==> src/rtl/seq_decoder_3to8_pkg.sv <==
// Shared types and widths for the sequenced 3-to-8 decoder.
package seq_dec_pkg;

  typedef enum logic [1:0] {
    IDLE,
    HOLD,
    GAP
  } dec_state_t;

  localparam int CODE_W = 3;
  localparam int OUT_W  = 8;

endpackage

==> src/rtl/seq_decoder_3to8_pend_buf.sv <==
// One-entry code buffer between the input handshake and the pulse sequencer.
module code_pend_buf
  import seq_dec_pkg::*;
(
  input  logic              clk,
  input  logic              rst,
  input  logic              push,
  input  logic              pop,
  input  logic [CODE_W-1:0] code,
  output logic              full,
  output logic [CODE_W-1:0] data
);

  // A push always wins: a simultaneous pop empties the slot as it refills.
  always_ff @(posedge clk or posedge rst) begin
    if (rst) begin
      full <= 1'b0;
    end else if (push) begin
      full <= 1'b1;
    end else if (pop) begin
      full <= 1'b0;
    end
  end

  always_ff @(posedge clk) begin
    if (push) begin
      data <= code;
    end
  end

endmodule

==> src/rtl/seq_decoder_3to8.sv <==
// Registered 3-to-8 decoder: each accepted code becomes a timed one-hot pulse
// followed by an optional dead gap; one further code may wait in a buffer.
module seq_decoder_3to8
  import seq_dec_pkg::*;
#(
  parameter int unsigned HOLD_CYCLES = 4,
  parameter int unsigned GAP_CYCLES  = 1,
  parameter int unsigned CNT_W       = 8
) (
  input  logic              clk,
  input  logic              rst,
  input  logic              en,
  input  logic              in_valid,
  output logic              in_ready,
  input  logic [CODE_W-1:0] in_code,
  output logic [OUT_W-1:0]  out_onehot,
  output logic              out_valid,
  output logic              busy
);

  localparam logic [CNT_W-1:0] HOLD_LOAD = CNT_W'(HOLD_CYCLES - 1);
  localparam logic [CNT_W-1:0] GAP_LOAD  = CNT_W'(GAP_CYCLES - 1);
  localparam bit               HAS_GAP   = (GAP_CYCLES != 0);

  dec_state_t        state;
  dec_state_t        state_next;
  logic [CNT_W-1:0]  cnt;
  logic [CNT_W-1:0]  cnt_next;
  logic [CODE_W-1:0] cur_code;
  logic [CODE_W-1:0] cur_next;
  logic [CODE_W-1:0] pend_code;
  logic [OUT_W-1:0]  out_next;
  logic              pend_full;
  logic              pend_full_next;
  logic              push;
  logic              pop;

  function automatic logic [OUT_W-1:0] decode(input logic [CODE_W-1:0] code);
    return OUT_W'(1) << code;
  endfunction

  assign in_ready       = !rst && en && (!pend_full || pop);
  assign push           = in_valid && in_ready;
  assign pend_full_next = push || (pend_full && !pop);

  code_pend_buf u_pend_buf (
    .clk  (clk),
    .rst  (rst),
    .push (push),
    .pop  (pop),
    .code (in_code),
    .full (pend_full),
    .data (pend_code)
  );

  // With en low everything holds and the output is blanked; HOLD re-drives
  // the current code on every counting cycle so it resumes cleanly.
  always_comb begin
    state_next = state;
    cnt_next   = cnt;
    cur_next   = cur_code;
    out_next   = '0;
    pop        = 1'b0;
    if (en) begin
      case (state)
        IDLE: begin
          if (pend_full) begin
            pop        = 1'b1;
            cur_next   = pend_code;
            out_next   = decode(pend_code);
            cnt_next   = HOLD_LOAD;
            state_next = HOLD;
          end
        end
        HOLD: begin
          if (cnt != '0) begin
            cnt_next = cnt - CNT_W'(1);
            out_next = decode(cur_code);
          end else if (HAS_GAP) begin
            cnt_next   = GAP_LOAD;
            state_next = GAP;
          end else if (pend_full) begin
            pop      = 1'b1;
            cur_next = pend_code;
            out_next = decode(pend_code);
            cnt_next = HOLD_LOAD;
          end else begin
            state_next = IDLE;
          end
        end
        GAP: begin
          if (cnt != '0) begin
            cnt_next = cnt - CNT_W'(1);
          end else begin
            state_next = IDLE;
          end
        end
        default: begin
          state_next = IDLE;
        end
      endcase
    end
  end

  always_ff @(posedge clk or posedge rst) begin
    if (rst) begin
      state      <= IDLE;
      cnt        <= '0;
      out_onehot <= '0;
      out_valid  <= 1'b0;
      busy       <= 1'b0;
    end else begin
      state      <= state_next;
      cnt        <= cnt_next;
      out_onehot <= out_next;
      out_valid  <= (out_next != '0);
      busy       <= (state_next != IDLE) || pend_full_next;
    end
  end

  always_ff @(posedge clk) begin
    cur_code <= cur_next;
  end

endmodule

==> config.mk <==
export PLATFORM = asap7
export DESIGN_NAME = seq_decoder_3to8
export DESIGN_NICKNAME = d
export VERILOG_FILES = /design/src/rtl/seq_decoder_3to8_pkg.sv /design/src/rtl/seq_decoder_3to8_pend_buf.sv /design/src/rtl/seq_decoder_3to8.sv
export SDC_FILE = /design/constraint.sdc
export NUM_CORES = 1
export LEC_CHECK = 0
export ABC_AREA = 1
export BUFFER_PORTS_ARGS = -buffer_cell BUFx2_ASAP7_75t_R
export CAP_MARGIN = 20
export CORE_MARGIN = 1.5
export CORE_UTILIZATION = 40
export CORNER = BC
export CTS_CLUSTER_DIAMETER = 20
export DETAILED_ROUTE_END_ITERATION = 7
export GPL_TIMING_DRIVEN = 0
export PLACE_DENSITY = 0.7
export SYNTH_ARGS = -nofsm -noshare
export SYNTH_HDL_FRONTEND = slang
export SYNTH_SLANG_ARGS = --single-unit
==> constraint.sdc <==
# times in ps, capacitances in fF
create_clock -name clk -period 246 [get_ports clk]
set_input_delay 12.3 -clock clk [delete_from_list [all_inputs] [get_ports clk]]
set_output_delay 12.3 -clock clk [all_outputs]
set_load 2 [all_outputs]
## Word level (Yosys, flattened, before mapping)

Cells that the tools add are included.

- Flip-flop bits (word level): 27
- Output and inout bits: 11

- Add/subtract/negate cells: 1
- Equality and inequality tests: 4
- Shift operators: 2
- Mux-type cells: 18
- Reductions and logical operators: 18

Operator list:

| kind | count |
|---|---|
| $mux W8 | 6 |
| $pmux W8 S3 | 1 |
| $pmux W8 S2 | 1 |
| $reduce_bool A8 Y1 | 2 |
| $shl A1 B3 Y8 const A | 2 |
| $mux W2 | 4 |
| $sub A8 B1 Y8 const B | 1 |
| $pmux W2 S3 | 1 |
| $mux W1 | 5 |
| $logic_and A1 B1 Y1 | 4 |
| $reduce_and A4 Y1 | 1 |
| $reduce_bool A2 Y1 | 2 |
| $logic_not A1 Y1 | 3 |
| $logic_or A1 B1 Y1 | 3 |
| $reduce_and A3 Y1 | 1 |
| $reduce_bool A3 Y1 | 1 |
| $eq A2 B1 Y1 const B | 1 |
| $eq A2 B2 Y1 const B | 1 |
| $logic_not A2 Y1 | 1 |
| $ne A2 B1 Y1 const B | 1 |
| $ne A2 B2 Y1 const B | 1 |

## Depth between registers and ports, before layout

- Depth after elaboration: 8
- Mapped depth: 8

## Modules after synthesis

From an unflattened synthesis, not the netlist that was laid out.

- Cells, all modules: 178
- Area, all modules: 23.241 µm²

Modules (own cells, without submodules):

| module | instances | cells each | area an instance (µm²) | sequential area each (µm²) |
|---|---|---|---|---|
| seq_decoder_3to8 | 1 | 159 | 20.631 | 8.456 |
| code_pend_buf | 1 | 19 | 2.610 | 1.254 |

## Worst setup path after synthesis

OpenSTA, ideal clock, no wires.

- Path kind: reg-to-reg
- Start: reg cnt[0]
- End: reg cnt[7]
- Setup time: 15.2 ps
- Arrival: 172.7 ps
- Setup slack: 58.1 ps
- Stages on the path, launching flop included: 8
- Buffers on the path: 0
- Cells stage by stage: DFFASRHQNx1 > NAND2x2 > NOR2x2 > NAND2x2 > NOR2x2 > NOR2x2 > NAND2x2 > OAI21x1

- Word-level cells in the longest chain between the ends: 3
- Elaborated cells between the ends (all ways): 7

RTL lines:

| item | line | text |
|---|---|---|
| from (decl) | seq_decoder_3to8.sv:27 | `logic [CNT_W-1:0] cnt;` |
| from (signal assigned) | seq_decoder_3to8.sv:114 | `cnt <= cnt_next;` |
| $sub A8 B1 Y8 or $reduce_bool A8 Y1 (tied branches) | - |  |
| $mux W8 (tied with other cells) | seq_decoder_3to8.sv:92 | `if (cnt != '0) begin` |
| $pmux W8 S3 or $reduce_and A4 Y1 (tied branches) | - |  |

Several ways; a longest one is shown, not always the timed one. The select of a mux whose other input is x is not followed.
A chain may end at the register's enable or synchronous reset.

## Final worst setup path

Same ends and word-level chain as after synthesis.

==> out/results.tsv <==
metric	value	unit
status	finished clean	
start_util	40.8	%
synth_area	23.7	sq um
grt_pass1_wl	611	um
maxSlewViolCount	0	
yosys_warnings	1	
diodes	0	
post-route-period-util	84.8	%
startpoint_type	flip-flop	
synth_top_area_cell	DFFASRHQNx1	
cts_hold_buf	13	
finalPower	0.857	mW
overflow	0	
synth_seq_cells	27	
post-cts-setup-buffers	0	
drt_drc_violations_left	0	
ys_types	24	
nets	238	
grt_use_total	4.06	%
grt_pass1_vias	1357	
detail-route-antenna-nets	0	
rsz0062_at_grt	no	
topRoutingLayerUsed	M5	
cts_buffers	3	
critical_path_arrival	234	ps
crit_required	272	ps
synth_top_area_share	33.6	%
vias_per_cell	5.19	
final.min_clock_period	209	ps
syn_inst	176	
crit_type	reg -> reg	
setup_violations	0	
p_leak	13.6	nW
path_clk_slew	36	ps
syn_avg_cell_area	0.134	sq um
die_w	10.7	um
routed_wl	340	um
dr.first_iter.drc_count	55	
route.m4.wl	12	um
finalHoldViolCount	0	
place.gp.congestion	0.501	
dr.pass1.iters	2	
min_path_type	in -> reg	
max_freq	4790	MHz
cts_resized	0	
avgRoutedWirePerCell	1.19	um
skew	3.65	ps
dr_total_vias	1483	
dp_hpwl	274	um
syn_to_final_growth	21.3	%
cts_root_buffer	BUFx2	
htreeDepth	1	
wl_m3	165	um
core_area	58.0	sq um
wl_m2	154	um
ys_seq_area_share	41.0	%
cts_buffer_depth	2	
dieHeight	10.7	um
critPathCaptureType	flip-flop	
ios	18	
power-per-cell-area	29900	mW/mm^2
cts.sinks	27	
drive_gt1_share	24.8	%
ir_drop	5030	uV
port_buffers	17	
grt_start_max_net_pins	22	
synth_area_leaders	DFFASRHQNx1, OAI21x1, NOR2x1	
dieArea	114	sq um
fin_setup_tns	0	ps
relSlewSlack	58.8	%
clock_latency	39	ps
worst_slew_pin_slew	132	ps
cts_tree	done	
num_rows	28	
maxCapViolations	0	
worstPathMaxFanout	8	
## placed cells by master (no fill, tap or decap), types with 3 or more instances in the layout
| cell type | synthesis | final |
|---|---|---|
| DFFHQNx1 | 6 | 6 |
| NOR2x1 | 21 | 21 |
| AOI21x1 | 8 | 8 |
| DFFASRHQNx1 | 21 | 21 |
| NOR2x2 | 3 | 3 |
| BUFx2 | 0 | 33 |
| TIEHIx1 | 1 | 21 |
| AND2x2 | 4 | 4 |
| INVx1 | 35 | 35 |
| XOR2x2 | 4 | 4 |
| NAND2x2 | 4 | 4 |
| OAI21x1 | 19 | 19 |
| NAND2x1 | 20 | 20 |
| OR5x1 | 4 | 4 |
| AO21x1 | 6 | 6 |
| OAI22x1 | 8 | 8 |
## worst max-delay path: stages, from the launching register on
cell	delay, ps
DFFASRHQNx1	64
NAND2x2	24
NOR2x2	18
NAND2x2	17
NOR2x2	22
NOR2x2	22
NAND2x2	13
OAI21x1	11
## path summary, 6_finish.rpt
path / startpoint / end / slack, ps / cells past startpoint
max: cnt[0] / cnt[7] / 37 / 7
min: en / cnt[0] / 8 / 4
max reg2reg: cnt[0] / cnt[7] / 37 / 7
min reg2reg: cnt[6] / cnt[6] / 53 / 3
max in group asynchronous: rst / out_onehot[7] / 207 / 3
min in group asynchronous: rst / u_pend_buf.full / 10 / 3
## metrics by stage
step	setup WS (ps)	hold slack (ps)	instance area (sq um)	utilization (%)	instances
final	37.4	8.09	28.7	49.5	286
after global routing	30.0	8.98	28.7	49.5	286
after CTS	36.9	7.43	28.7	49.5	286
after detailed placement	44.3	27.5	27.4	47.3	269
after global placement	45.6	27.1	27.4	47.3	269
after floorplan	58.1	14.5	24.5	-	196
## flip-flops by register name, summed over array words and instances (netlist names)
register,count
cur_code,3
state,2
out_valid,1
cnt,8
u_pend_buf.full,1
busy,1
out_onehot,8
u_pend_buf.data,3
## cell type report
| cell class | count | area, sq um |
|---|---|---|
| buffer | 4 | 0.481 |
| clock buffer | 3 | 0.219 |
| tie | 21 | 0.919 |
| timing repair buffer | 30 | 2.19 |
| sequential | 27 | 9.71 |
| multi-input combinational | 107 | 11.7 |
| inverter | 37 | 1.69 |
| tap | 56 | 1.63 |
| fill | 332 | 29.3 |
| clock inverter | 1 | 0.117 |
## where the power goes
part	switching [mW]	leakage (nW)	internal, mW
sequential	0.0614	3.11	0.222
combinational	0.304	10.2	0.193
clock	0.0551	0.228	0.0212
## synth_stat cells
cell type / count
DFFASRHQNx1: 21
OAI22x1: 8
DFFHQNx1: 6
AND3x1: 2
AO21x1: 6
NOR2x2: 3
INVx1: 35
AND2x2: 4
AO21x2: 1
INVx4: 1
BUFx3: 1
AO31x2: 1
NAND2x1: 20
OR5x1: 4
INVx3: 1
NOR2x1: 21
NAND2x2: 4
BUFx4: 1
XOR2x2: 4
NOR3x1: 2
OAI21x1: 19
BUFx6f: 2
TIEHIx1: 1
AOI21x1: 8
## routing by layer
| metal | track usage [%] | vias to the layer above |
|---|---|---|
| M1 | - | 640 |
| M2 | 9.35 | 795 |
| M3 | 8.09 | 40 |
| M4 | 0.968 | 8 |
| M5 | 1.30 | 0 |
| M6 | 0 | 0 |
| M7 | 0 | - |
## kinds of logic after synthesis
logic type,count (synthesis),synth area share [%]
simple gates,60,25.0
compound gates,43,21.9
buf+inv,41,9.18
flops,27,41.0
xor+xnor,4,2.71
other cells,1,0.185
(Power assumes the default switching activity.)
